===== src/rtl/mul4_eval_pkg.sv =====
// Shared types, constants and helpers for the bit-sliced 2x2 multiplier fitness sequencer.
// The golden model and LFSR step live here so every stage sees one definition.
`timescale 1ns/1ps
package mul4_eval_pkg;

    localparam int PLANE_W = 16;

    typedef enum logic [2:0] {
        ST_IDLE    = 3'd0,
        ST_DRIVE   = 3'd1,
        ST_CAPTURE = 3'd2,
        ST_ACCUM   = 3'd3,
        ST_DONE    = 3'd4
    } state_e;

    // Round 0: every (A,B) pair of 2-bit operands appears in exactly one lane.
    localparam logic [PLANE_W-1:0] R0_A1 = 16'hFF00;
    localparam logic [PLANE_W-1:0] R0_A0 = 16'hF0F0;
    localparam logic [PLANE_W-1:0] R0_B1 = 16'hCCCC;
    localparam logic [PLANE_W-1:0] R0_B0 = 16'hAAAA;

    localparam logic [31:0] LFSR_INIT = 32'h0000_0001;
    localparam int LFSR_TAP3 = 31;
    localparam int LFSR_TAP2 = 21;
    localparam int LFSR_TAP1 = 1;
    localparam int LFSR_TAP0 = 0;

    localparam logic [PLANE_W-1:0] B1_MASK = 16'h5A5A;
    localparam logic [PLANE_W-1:0] B0_MASK = 16'hA5A5;

    function automatic logic [31:0] lfsr_step(input logic [31:0] s);
        return {s[30:0], s[LFSR_TAP3] ^ s[LFSR_TAP2] ^ s[LFSR_TAP1] ^ s[LFSR_TAP0]};
    endfunction

    // Returns {p3, p2, p1, p0}, one plane per product bit.
    function automatic logic [4*PLANE_W-1:0] mul2x2_golden(
        input logic [PLANE_W-1:0] a1,
        input logic [PLANE_W-1:0] a0,
        input logic [PLANE_W-1:0] b1,
        input logic [PLANE_W-1:0] b0
    );
        logic [PLANE_W-1:0] p3;
        logic [PLANE_W-1:0] p2;
        logic [PLANE_W-1:0] p1;
        logic [PLANE_W-1:0] p0;
        p0 = a0 & b0;
        p1 = (a1 & b0) ^ (a0 & b1);
        p2 = a1 & b1 & ~(a0 & b0);
        p3 = a1 & a0 & b1 & b0;
        return {p3, p2, p1, p0};
    endfunction

endpackage


===== src/rtl/mul4_fitness_sequencer_popcount.sv =====
// Combinational population count: nibble counts first, then a sum over the nibbles.
`timescale 1ns/1ps
module plane_popcount #(
    parameter int N     = 64,
    parameter int CNT_W = $clog2(N + 1)
) (
    input  logic [N-1:0]     bits,
    output logic [CNT_W-1:0] count
);
    localparam int NIB = N / 4;

    logic [2:0] nib_cnt_s [NIB];

    // First level: count ones within each 4-bit group.
    always_comb begin
        for (int i = 0; i < NIB; i++) begin
            nib_cnt_s[i] = 3'(bits[4*i]) + 3'(bits[4*i+1]) + 3'(bits[4*i+2]) + 3'(bits[4*i+3]);
        end
    end

    // Second level: sum the group counts.
    always_comb begin
        count = {CNT_W{1'b0}};
        for (int i = 0; i < NIB; i++) begin
            count = count + CNT_W'(nib_cnt_s[i]);
        end
    end

endmodule


===== src/rtl/mul4_fitness_sequencer.sv =====
// Drives operand planes into a combinational 2x2 multiplier candidate, captures its
// product planes and accumulates the number of bits that agree with the golden product.
`timescale 1ns/1ps
module mul4_fitness_sequencer
    import mul4_eval_pkg::*;
#(
    parameter  int LANES   = PLANE_W,
    parameter  int ROUNDS  = 8,
    localparam int SCORE_W = $clog2(ROUNDS * 4 * LANES + 1)
) (
    input  logic               clk,
    input  logic               rst_n,
    input  logic               start,
    input  logic               abort,
    input  logic [31:0]        seed,
    output logic [LANES-1:0]   a1,
    output logic [LANES-1:0]   a0,
    output logic [LANES-1:0]   b1,
    output logic [LANES-1:0]   b0,
    input  logic [LANES-1:0]   y3,
    input  logic [LANES-1:0]   y2,
    input  logic [LANES-1:0]   y1,
    input  logic [LANES-1:0]   y0,
    output logic               busy,
    output logic               done,
    output logic [SCORE_W-1:0] score
);
    localparam int RND_W = (ROUNDS > 1) ? $clog2(ROUNDS) : 1;
    localparam int BITS  = 4 * LANES;
    localparam int CNT_W = $clog2(BITS + 1);

    state_e             state_r;
    logic [31:0]        lfsr_r;
    logic [RND_W-1:0]   round_r;
    logic [LANES-1:0]   a1_r;
    logic [LANES-1:0]   a0_r;
    logic [LANES-1:0]   b1_r;
    logic [LANES-1:0]   b0_r;
    logic [BITS-1:0]    cap_y_r;
    logic [LANES-1:0]   cap_a1_r;
    logic [LANES-1:0]   cap_a0_r;
    logic [LANES-1:0]   cap_b1_r;
    logic [LANES-1:0]   cap_b0_r;
    logic [SCORE_W-1:0] score_r;
    logic               busy_r;
    logic               done_r;

    logic [31:0]        lfsr_next_s;
    logic [31:0]        seed_load_s;
    logic [BITS-1:0]    golden_s;
    logic [BITS-1:0]    match_s;
    logic [CNT_W-1:0]   match_cnt_s;
    logic               last_round_s;

    // Next-state helpers for the LFSR, the seed load and the compare stage.
    always_comb begin
        lfsr_next_s  = lfsr_step(lfsr_r);
        seed_load_s  = (seed == 32'h0000_0000) ? LFSR_INIT : seed;
        golden_s     = mul2x2_golden(cap_a1_r, cap_a0_r, cap_b1_r, cap_b0_r);
        match_s      = ~(cap_y_r ^ golden_s);
        last_round_s = (round_r == RND_W'(ROUNDS - 1));
    end

    plane_popcount #(
        .N     (BITS),
        .CNT_W (CNT_W)
    ) u_popcount (
        .bits  (match_s),
        .count (match_cnt_s)
    );

    // Evaluation FSM with all outputs registered; abort preempts every active-state move.
    always_ff @(posedge clk or negedge rst_n) begin
        if (!rst_n) begin
            state_r  <= ST_IDLE;
            lfsr_r   <= LFSR_INIT;
            round_r  <= {RND_W{1'b0}};
            a1_r     <= {LANES{1'b0}};
            a0_r     <= {LANES{1'b0}};
            b1_r     <= {LANES{1'b0}};
            b0_r     <= {LANES{1'b0}};
            cap_y_r  <= {BITS{1'b0}};
            cap_a1_r <= {LANES{1'b0}};
            cap_a0_r <= {LANES{1'b0}};
            cap_b1_r <= {LANES{1'b0}};
            cap_b0_r <= {LANES{1'b0}};
            score_r  <= {SCORE_W{1'b0}};
            busy_r   <= 1'b0;
            done_r   <= 1'b0;
        end else begin
            case (state_r)
                ST_IDLE: begin
                    done_r <= 1'b0;
                    if (start) begin
                        lfsr_r  <= seed_load_s;
                        score_r <= {SCORE_W{1'b0}};
                        round_r <= {RND_W{1'b0}};
                        a1_r    <= R0_A1;
                        a0_r    <= R0_A0;
                        b1_r    <= R0_B1;
                        b0_r    <= R0_B0;
                        busy_r  <= 1'b1;
                        state_r <= ST_DRIVE;
                    end else begin
                        busy_r  <= 1'b0;
                        state_r <= ST_IDLE;
                    end
                end
                ST_DRIVE: begin
                    if (abort) begin
                        busy_r  <= 1'b0;
                        state_r <= ST_IDLE;
                    end else begin
                        state_r <= ST_CAPTURE;
                    end
                end
                ST_CAPTURE: begin
                    if (abort) begin
                        busy_r  <= 1'b0;
                        state_r <= ST_IDLE;
                    end else begin
                        cap_y_r  <= {y3, y2, y1, y0};
                        cap_a1_r <= a1_r;
                        cap_a0_r <= a0_r;
                        cap_b1_r <= b1_r;
                        cap_b0_r <= b0_r;
                        state_r  <= ST_ACCUM;
                    end
                end
                ST_ACCUM: begin
                    if (abort) begin
                        busy_r  <= 1'b0;
                        state_r <= ST_IDLE;
                    end else begin
                        score_r <= score_r + SCORE_W'(match_cnt_s);
                        lfsr_r  <= lfsr_next_s;
                        round_r <= round_r + RND_W'(1);
                        a1_r    <= lfsr_next_s[31:16];
                        a0_r    <= lfsr_next_s[15:0];
                        b1_r    <= lfsr_next_s[15:0] ^ B1_MASK;
                        b0_r    <= lfsr_next_s[31:16] ^ B0_MASK;
                        if (last_round_s) begin
                            done_r  <= 1'b1;
                            state_r <= ST_DONE;
                        end else begin
                            state_r <= ST_DRIVE;
                        end
                    end
                end
                ST_DONE: begin
                    done_r  <= 1'b0;
                    busy_r  <= 1'b0;
                    state_r <= ST_IDLE;
                end
                default: begin
                    done_r  <= 1'b0;
                    busy_r  <= 1'b0;
                    state_r <= ST_IDLE;
                end
            endcase
        end
    end

    assign a1    = a1_r;
    assign a0    = a0_r;
    assign b1    = b1_r;
    assign b0    = b0_r;
    assign busy  = busy_r;
    assign done  = done_r;
    assign score = score_r;

endmodule


===== config.mk =====
export PLATFORM = asap7
export DESIGN_NAME = mul4_fitness_sequencer
export DESIGN_NICKNAME = d
export VERILOG_FILES = /design/src/rtl/mul4_eval_pkg.sv /design/src/rtl/mul4_fitness_sequencer_popcount.sv /design/src/rtl/mul4_fitness_sequencer.sv
export SDC_FILE = /design/constraint.sdc
export NUM_CORES = 1
export LEC_CHECK = 0
export BUFFER_PORTS_ARGS = -buffer_cell BUFx2_ASAP7_75t_R
export CAP_MARGIN = 20
export CORE_ASPECT_RATIO = 1.2
export CORE_MARGIN = 1.5
export CORE_UTILIZATION = 42
export CORNER = BC
export CTS_CLUSTER_SIZE = 28
export DETAILED_ROUTE_END_ITERATION = 7
export GPL_TIMING_DRIVEN = 0
export SKIP_LAST_GASP = 1
export SLEW_MARGIN = 20
export SYNTH_ARGS = -nofsm -noshare
export SYNTH_HDL_FRONTEND = slang
export SYNTH_SLANG_ARGS = --single-unit

===== constraint.sdc =====
# times in ps, capacitances in fF
create_clock -name clk -period 820 [get_ports clk]
set_clock_uncertainty 15 [all_clocks]
set_input_delay 41 -clock clk [delete_from_list [all_inputs] [get_ports clk]]
set_output_delay 41 -clock clk [all_outputs]
set_load 2 [all_outputs]

### Word-level counts from Yosys, hierarchy flattened

Cells that the tools add are included.

* register bits: 242
* bits of input ports: 100
* output and inout bits: 76
* logic and storage cells: 149

* add/sub/neg operators: 65
* eq/ne operators: 8
* muxes and demuxes: 34
* bitwise operators: 19
* reduce and logical (&&, ||, !) cells: 8

Operators by type and width (count)
* $and 16x16->16: 8
* $mux 16: 8
* $pmux 16 s2: 4
* $add 7x3->7: 14
* $add 3x1->3: 32
* $mux 32: 3
* $not 64->64: 1
* $pmux 32 s2: 1
* $xor 64x64->64: 1
* $add 1x1->2: 16
* $logic_not 32->1: 1
* $mux 10: 2
* $pmux 10 s2: 1
* $not 16->16: 1
* $not 8->8: 2
* $xor 16x16->16: 1
* $mux 3: 4
* $pmux 3 s4: 1
* $add 10x7->10: 1
* $eq 3x2->1 const B: 2
* $ne 2x2->1 const B: 3
* $pmux 3 s2: 1
* $reduce_and 3->1: 2
* $mux 1: 5
* other kinds (14): 19

### Depth between registers and ports, before layout

Gate-level depths: netlist of run 1.

* depth after elaboration: 26
* depth in mapped cells: 34
* gate-level depth less buffers: 33

### Cells and area by module

A second synthesis of run 1 with hierarchy kept.

* cells, all modules: 1285
* area, all modules: 190.284 um^2

By module, submodules not included
* mul4_fitness_sequencer: times used 1, cells an instance 1063, area each 166.751 um^2, sequential area each 85.672 um^2
* plane_popcount: times used 1, cells an instance 222, area each 23.532 um^2, sequential area each 0.000 um^2

### Worst setup path after synthesis of run 1

Ideal clock, no wire load.

* kind: flip-flop to flip-flop
* from: reg cap_a1_r[4]
* to: reg score_r[9], in the netlist score[9]
* setup time: 14.6 ps
* data arrival time: 833.5 ps
* data required time: 790.4 ps
* setup slack: -43.1 ps
* cell stages (with the launch flop): 30
* buffers on the path: 0
* period minus slack after synthesis: 863.1 ps
* cell sequence: DFFASRHQNx1 > OR3x1 > NAND2x1 > XNOR2x2 > FAx1 > OR2x2 > FAx1 > FAx1 > INVx1 > FAx1 > INVx1 > FAx1 > INVx1 > FAx1 > INVx1 > FAx1 > INVx1 > FAx1 > INVx1 > FAx1 > FAx1 > FAx1 > INVx1 > MAJx2 > MAJx2 > FAx1 > OR3x1 > OR2x2 > XNOR2x2 > AND2x2

* longest elaborated chain between the ends: 21
* elaborated cells on any way between the ends: 32
* classes of those cells: 21 x add/sub; 2 x mux; 9 x bitwise

RTL lines
* start, declared: line mul4_fitness_sequencer.sv:40 `logic [LANES-1:0] cap_a1_r;`
* start signal, assigned: line mul4_fitness_sequencer.sv:83 `cap_a1_r <= {LANES{1'b0}};`
* start signal, assigned: line mul4_fitness_sequencer.sv:123 `cap_a1_r <= a1_r;`
* $and 16x16->16: line mul4_eval_pkg.sv:47 `p1 = (a1 & b0) ^ (a0 & b1);`
* $xor 16x16->16: line mul4_eval_pkg.sv:47
* $xor 64x64->64 *: line mul4_fitness_sequencer.sv:60 `match_s = ~(cap_y_r ^ golden_s);`
* $not 64->64 *: line mul4_fitness_sequencer.sv:60
* $add 1x1->2: line mul4_fitness_sequencer_popcount.sv:17 `nib_cnt_s[i] = 3'(bits[4*i]) + 3'(bits[4*i+1]) + 3'(bits[4*i+2]) + 3'(bits[4*i+3]);`
* $add 3x1->3 (2 in series): line mul4_fitness_sequencer_popcount.sv:17
* $add 7x3->7 (8 in series): line mul4_fitness_sequencer_popcount.sv:25 `count = count + CNT_W'(nib_cnt_s[i]);`
* $add 7x3->7 * (3 in series): line mul4_fitness_sequencer_popcount.sv:25
* $add 10x7->10 *: line mul4_fitness_sequencer.sv:135 `score_r <= score_r + SCORE_W'(match_cnt_s);`
* $mux 10 *: line mul4_fitness_sequencer.sv:131 `if (abort) begin`
* $pmux 10 s2 *: line mul4_fitness_sequencer.sv:91 `case (state_r)`
* end signal, assigned: line mul4_fitness_sequencer.sv:87 `score_r <= {SCORE_W{1'b0}};`
* end signal, assigned: line mul4_fitness_sequencer.sv:96 `score_r <= {SCORE_W{1'b0}};`
* end signal, assigned: line mul4_fitness_sequencer.sv:135
* end, declared: line mul4_fitness_sequencer.sv:44 `logic [SCORE_W-1:0] score_r;`

Every way passes the cells marked *; elsewhere a longest branch is shown, timed or not. The select of a mux whose other input is x is not followed.
A chain may end at the register's enable or synchronous reset.

### Final worst setup path of run 1

* from: reg cap_b0_r[1]
* to: reg score_r[9], in the netlist score[9]

* longest elaborated chain between the ends: 24
* elaborated cells on any way between the ends: 38
* classes of those cells: 28 x add/sub; 2 x mux; 8 x bitwise

RTL lines
* start, declared: line mul4_fitness_sequencer.sv:43 `logic [LANES-1:0] cap_b0_r;`
* start signal, assigned: line mul4_fitness_sequencer.sv:86 `cap_b0_r <= {LANES{1'b0}};`
* start signal, assigned: line mul4_fitness_sequencer.sv:126 `cap_b0_r <= b0_r;`
* $and 16x16->16: line mul4_eval_pkg.sv:46, mul4_eval_pkg.sv:48
* $xor 64x64->64 *: line mul4_fitness_sequencer.sv:60
* $not 64->64 *: line mul4_fitness_sequencer.sv:60
* $add 1x1->2: line mul4_fitness_sequencer_popcount.sv:17
* $add 3x1->3 (2 in series): line mul4_fitness_sequencer_popcount.sv:17
* $add 3x3->4: line mul4_fitness_sequencer_popcount.sv:25
* $add 7x3->7 (10 in series): line mul4_fitness_sequencer_popcount.sv:25
* $add 7x3->7 * (4 in series): line mul4_fitness_sequencer_popcount.sv:25
* $add 10x7->10 *: line mul4_fitness_sequencer.sv:135
* $mux 10 *: line mul4_fitness_sequencer.sv:131
* $pmux 10 s2 *: line mul4_fitness_sequencer.sv:91

Marked as above.

==> impl_metrics.py, run 1 <==
metrics = {
    "outcome": {
        "status": "complete, but fails checks",
        "failed_checks": "setup timing",
    },
    "setup_path": {
        "crit_path_max_incr_delay_ps": 53,
        "path_class": "flip-flop to flip-flop",
        "cpMostUsedCell": "FAx1",
        "r2r_start": "cap_b0_r[1]",
        "worstPathArrival_ps": 863,
        "required_ps": 852,
        "path_delay_family": "adder cells",
        "end_kind": "flip-flop",
        "cp_slowest_cell": "FAx1",
        "timing.rr.end": "score[9]",
        "r2r_slack_ps": -11,
        "startpoint_type": "flip-flop",
        "worst-path-buf-inv": 11,
        "crit_fanout": 3,
        "r2r_cells": 33,
    },
    "floorplanning": {
        "die_area_sq_um": 589,
        "fp-row-count": 85,
        "io_pins": 176,
        "die_height_microns": 26.3,
        "die_w_microns": 22.4,
        "coreArea_sq_um": 445,
        "start_util_pct": 42.7,
    },
    "timing": {
        "tightest_slew_ps": 228,
        "setup_viol": 1,
        "fmax_mhz": 1200,
        "finalHoldViolCount": 0,
        "drv_slew": 0,
        "fin_ws_ps": -10.8,
        "grt_setup_unrepaired": "true",
        "period_share_pct": 101,
        "fin_setup_tns_ps": -10.8,
        "fin_crit_ps": 831,
        "relSlewSlack_pct": 28.6,
    },
    "finish": {
        "final_cell_area_sq_um": 245,
        "seq_area_sq_um": 85.7,
        "nets": 2147,
        "multi_input_comb_area_sq_um": 90.6,
        "drive_above_1_share_pct": 41.3,
        "diodes": 0,
        "fillerInstances": 2477,
        "syn_to_final_growth_pct": 29.3,
    },
    "synthesis": {
        "synth_ff_type": "DFFASRHQNx1",
        "synth-warning-count": 1,
        "synth_area_sq_um": 190,
        "synth_area_per_cell_sq_um": 0.148,
        "synth-async-reset-ratio_pct": 100,
        "synthCells": 1280,
        "synth.distinct_cells": 36,
        "ys_top_cells_by_area": "DFFASRHQNx1 45%, XNOR2x2 6.9%, FAx1 6.3%, NOR2x1 5.4%, AO21x1 4.6%",
        "synth_top_area_share_pct": 45.1,
        "ys_ff_latch": 226,
        "seq_area_frac_synth_pct": 45.1,
        "synth_largest_area_cell": "DFFASRHQNx1",
    },
    "clocking": {
        "cts-buffers-inserted": 14,
        "cts-root-buf": "BUFx8",
        "cts_tree": "done",
        "insertion_delay_ps": 63,
        "clk_pin_slew_ps": 15,
        "h-tree-depth": 1,
        "clk_path_buf_depth": 3,
        "cts.sinks": 226,
    },
    "routing": {
        "vias": 14194,
        "drc": 0,
        "drt-vias-per-instance": 6.55,
        "antenna_left": 0,
        "drtIter0Drc": 321,
        "wl_per_cell_microns": 2.36,
        "finalWirelength_microns": 5110,
        "firstDrtPassIters": 4,
    },
    "min_path": {
        "hold_path.class": "input port to async pin",
    },
    "global_route": {
        "overflow": 0,
        "grt_pass1_wl_microns": 7610,
        "grt_use_total_pct": 10.2,
        "grt_pass1_vias": 13168,
        "grt_start_max_net_pins": 81,
    },
    "run": {
        "maxCapViolCount": 0,
    },
    "placement": {
        "place_area_sq_um": 218,
        "portBuffers": 175,
        "gp_congestion": 0.571,
        "hpwlAfterDp_microns": 4010,
    },
}
final cells by class:
| class | instances | area share [%] |
|---|---|---|
| sequential | 226 | 34.9 |
| timing repair buffer | 468 | 14.4 |
| clock inverter | 3 | 0.107 |
| clock buffer | 21 | 2.17 |
| tie | 226 | 4.03 |
| tap | 170 | 2.02 |
| buffer | 66 | 2.04 |
| multi-input combinational | 794 | 36.9 |
| inverter | 192 | 3.43 |
synth_stat cells, types with 3 or more instances:
library cell and n:
BUFx2 61, INVx1 191, AND4x1 3, NOR2x1 118, AO22x1 5, XOR2x2 37, OR2x2 20, OR3x1 55
FAx1 59, NAND2x1 78, AO21x1 99, AND2x2 27, AOI21x1 16, OAI21x1 26, OA21x2 81, MAJx2 5
DFFASRHQNx1 226, OR4x1 13, XNOR2x2 82, OA211x2 8, OR5x1 3, AND3x1 22, BUFx6f 3, AO221x1 25
BUFx3 3, AOI22x1 4
cells in the final DEF (no fill, tap or decap), drive strengths merged:
master	netlist	layout
XOR2	37	37
NOR3	1	1
OA211	8	8
BUF	67	555
AO211	1	1
FA	59	59
OR4	14	14
AO32	1	1
INV	192	195
AOI221	1	1
OR2	20	20
AO21	100	100
OAI21	26	26
AOI21	16	16
OA33	1	1
TIEHI	1	226
NAND2	78	78
DFFASRHQN	226	226
AO22	5	5
AND4	3	3
OR3	56	56
NOR2	118	118
AND3	22	22
OR5	3	3
MAJ	5	5
AND2	27	27
XNOR2	82	82
AO221	25	25
AOI22	4	4
OA21	81	81
sequential cells by signal (all words and copies together), names as in the netlist:
signal,cells
b1,12
lfsr_r,32
cap_b1_r,12
busy,1
state_r,3
b0,12
cap_a0_r,16
round_r,3
score,10
a1,16
a0,16
cap_y_r,64
cap_a1_r,16
cap_b0_r,12
done,1
through the flow:
stage / setup WS, ps / hold WS (ps) / cells / utilization, %
after global placement: -106 / 23.0 / 1850 / 48.9
after global routing: -47.3 / 0.00124 / 2166 / 55.2
final: -10.8 / 2.49 / 2166 / 55.2
after floorplan: -22.7 / 0.208 / 1505 / -
after CTS: -25.8 / 0.0821 / 2163 / 55.1
after detailed placement: -109 / 23.6 / 1853 / 49.1
metal layers:
layer / vias up / share of wire (%) / wire (microns) / global-route usage, %
M1: 5129 / - / - / -
M2: 8137 / 36 / 1820 / 22.7
M3: 814 / 53 / 2730 / 23.0
M4: 114 / 8.3 / 423 / 1.91
M5: 0 / 2.5 / 126 / 1.72
M6: 0 / 0 / 0 / 0
M7: - / 0 / 0 / 0
worst max-delay path by stage:
stage	from	to	slack, ps	cells after the start
detailed placement	cap_a1_r[4]	score[9]	-109	29
finish	cap_b0_r[1]	score[9]	-11	33
global route	cap_b0_r[1]	score[9]	-47	33
CTS	cap_b0_r[1]	score[9]	-26	34
global placement	cap_a0_r[0]	score[9]	-106	29
floorplan	cap_a1_r[4]	score[9]	-23	29
worst register-to-register path: cells and delay by family, from the launching register on:
family        cells  stage delay, ps
xor+xnor          2              47
simple gates      6             116
fa+ha+maj        14             425
buf+inv          11             167
flops             1              43
repair_timing:
action | CTS | global route
endpoints found under the setup margin | 6 | 5
gates resized for setup | 0 | 0
pin swaps | 22 | 19
gates cloned | 0 | 0
hold buffers | 265 | 0
hold endpoints to repair | 192 | 0
setup buffers | 21 | 5
logic make-up after synthesis:
family,synth area share (%)
XOR/XNOR,10.1
AND/OR/NAND/NOR,16.0
buffers and inverters,7.14
flip-flops,45.1
AO/OA/AOI/OAI,15.0
other,0.0230
adder cells (fa/ha/maj),6.69
Power of run 1 is left out: the tool's default activity adds up to more than one toggle a clock period on the data nets, which glitch-free logic cannot reach.
==> run 2: changes to the inputs <==
- CORE_UTILIZATION: 42 -> 50
- PLACE_DENSITY: not set -> 0.74
- SETUP_SLACK_MARGIN: not set -> 2.0
==> run 2 against run 1 <==
Net effect:
- the run still ends with setup timing unresolved
- routed wire length up 0.69%
- maximum frequency is 0.12% lower
- cell area rose by 3.1%
- die area down 14%
- critical endpoint unchanged
- core utilization increased by 12 points
- largest cell class unchanged
- worst hold slack better by 2.5 ps
==> impl_metrics.py, run 2 (synthesis gave the netlist of run 1 again) <==
metrics = {
    "finish": {
        "diodes": 0,
        "final_cell_area_sq_um": 253,
        "nets": 2257,
        "drive_above_1_share_pct": 44.5,
        "regMostFlops": "cap_y_r",
        "layout_commonest_cell": "BUFx2",
        "finalNonFillerCells": 2269,
        "layout_common_cells": "603 x BUFx2, 226 x DFFASRHQNx1, 226 x TIEHIx1, 191 x INVx1, 118 x NOR2x1",
        "largest_reg_flops": 64,
        "syn_to_final_growth_pct": 33.3,
        "top_regs": "cap_y_r: 64 flops, lfsr_r: 32 flops",
    },
    "timing": {
        "drv_slew": 0,
        "period_share_pct": 101,
        "tightest_slew_ps": 154,
        "finalHoldViolCount": 0,
        "fin_setup_tns_ps": -11.7,
        "relSlewSlack_pct": 51.8,
        "fin_crit_ps": 832,
        "grt_setup_unrepaired": "true",
        "setup_viol": 1,
        "fmax_mhz": 1200,
        "fin_ws_ps": -11.7,
    },
    "setup_path": {
        "crit_path_max_incr_delay_ps": 53,
        "cp_slowest_cell": "FAx1",
        "required_ps": 863,
        "end_kind": "flip-flop",
        "worstPathArrival_ps": 875,
        "crit_fanout": 5,
        "cpMostUsedCell": "FAx1",
        "path_class": "flip-flop to flip-flop",
        "startpoint_type": "flip-flop",
    },
    "clocking": {
        "clk_path_buf_depth": 3,
        "insertion_delay_ps": 75,
        "cts-root-buf": "BUFx4",
        "h-tree-depth": 1,
        "cts_tree": "done",
        "clk_pin_slew_ps": 13,
        "cts-buffers-inserted": 26,
        "cts.sinks": 226,
        "cts_resized": 0,
    },
    "run": {
        "maxCapViolCount": 0,
    },
    "routing": {
        "vias": 15014,
        "finalWirelength_microns": 5140,
        "firstDrtPassIters": 6,
        "wl_m2_microns": 1580,
        "wl_per_cell_microns": 2.27,
        "dr_wl_m3_microns": 2810,
        "antenna_left": 0,
        "drc": 0,
        "dr_wl_m4_microns": 591,
        "drtIter0Drc": 359,
        "drt-vias-per-instance": 6.62,
    },
    "placement": {
        "gp_congestion": 0.589,
        "hpwlAfterDp_microns": 3850,
        "portBuffers": 175,
        "place_area_sq_um": 218,
        "dpl.cell_count": 1839,
    },
    "global_route": {
        "grt_use_total_pct": 12.1,
        "grt_pass1_wl_microns": 7740,
        "overflow": 0,
        "grt_start_max_net_pins": 87,
        "grt_pass1_vias": 14121,
    },
    "floorplanning": {
        "die_height_microns": 24.3,
        "fp-row-count": 78,
        "die_w_microns": 20.8,
        "die_area_sq_um": 506,
        "coreArea_sq_um": 374,
        "start_util_pct": 50.8,
        "io_pins": 176,
    },
    "outcome": {
        "failed_checks": "setup timing",
        "status": "complete, but fails checks",
    },
    "min_path": {
        "hold_path.class": "input port to flip-flop",
    },
}
## run 2: cell type report
| type | instances | area, sq um |
|---|---|---|
| repair buffers | 566 | 42.6 |
| flip-flops and latches | 226 | 85.7 |
| plain buffers | 66 | 5.00 |
| clock buffers | 42 | 6.28 |
| tie cells | 226 | 9.89 |
| well taps | 156 | 4.55 |
| clock inverters | 1 | 0.0729 |
| fillers | 1957 | 121 |
| multi-input cells | 794 | 90.6 |
| inverters | 192 | 8.41 |
## run 2: routing by layer
layer | vias up | part of all wire, % | track usage [%]
M7 | - | 0 | 0
M5 | 0 | 3.1 | 2.45
M1 | 5356 | - | -
M6 | 0 | 0 | 0
M2 | 8382 | 31 | 25.3
M4 | 151 | 11 | 2.65
M3 | 1125 | 55 | 28.1
## run 2: metrics by stage
stage / hold WS, ps / util [%] / setup slack, ps
6_report: 5.03 / 67.6 / -11.7
5_1_grt: 0.453 / 67.6 / -38.5
4_1_cts: 0.447 / 67.4 / -17.7
3_5_place_dp: 23.7 / 58.3 / -101
3_3_place_gp: 23.5 / 58.0 / -93.5
2_1_floorplan: 0.208 / - / -22.7
## run 2: final timing paths
path                              from    endpoint  slack, ps  cells after the start
setup / recovery           cap_a1_r[4]    score[9]        -12                     33
hold / removal                seed[26]  lfsr_r[26]          5                      5
setup reg to reg           cap_a1_r[4]    score[9]        -12                     33
hold reg to reg                  a0[0]       a0[0]         24                      1
max in group asynchronous        rst_n    score[6]        630                      7
min in group asynchronous        rst_n  cap_y_r[3]         12                      5
## run 2: worst max-delay path, delay by kind of cell (launching register included)
family / cells / cell delay (ps)
fa+ha+maj: 13 / 391
xor+xnor: 3 / 74
flops: 1 / 45
simple gates: 5 / 109
buf+inv: 12 / 178
## run 2: repair_timing
item / 4_1_cts / 5_1_grt
hold buffers: 354 / 4
hold endpoints to repair: 188 / 4
setup endpoints to repair: 6 / 4
pin swaps: 23 / 13
setup buffers: 23 / 7
Power of run 2 is left out for the same reason.
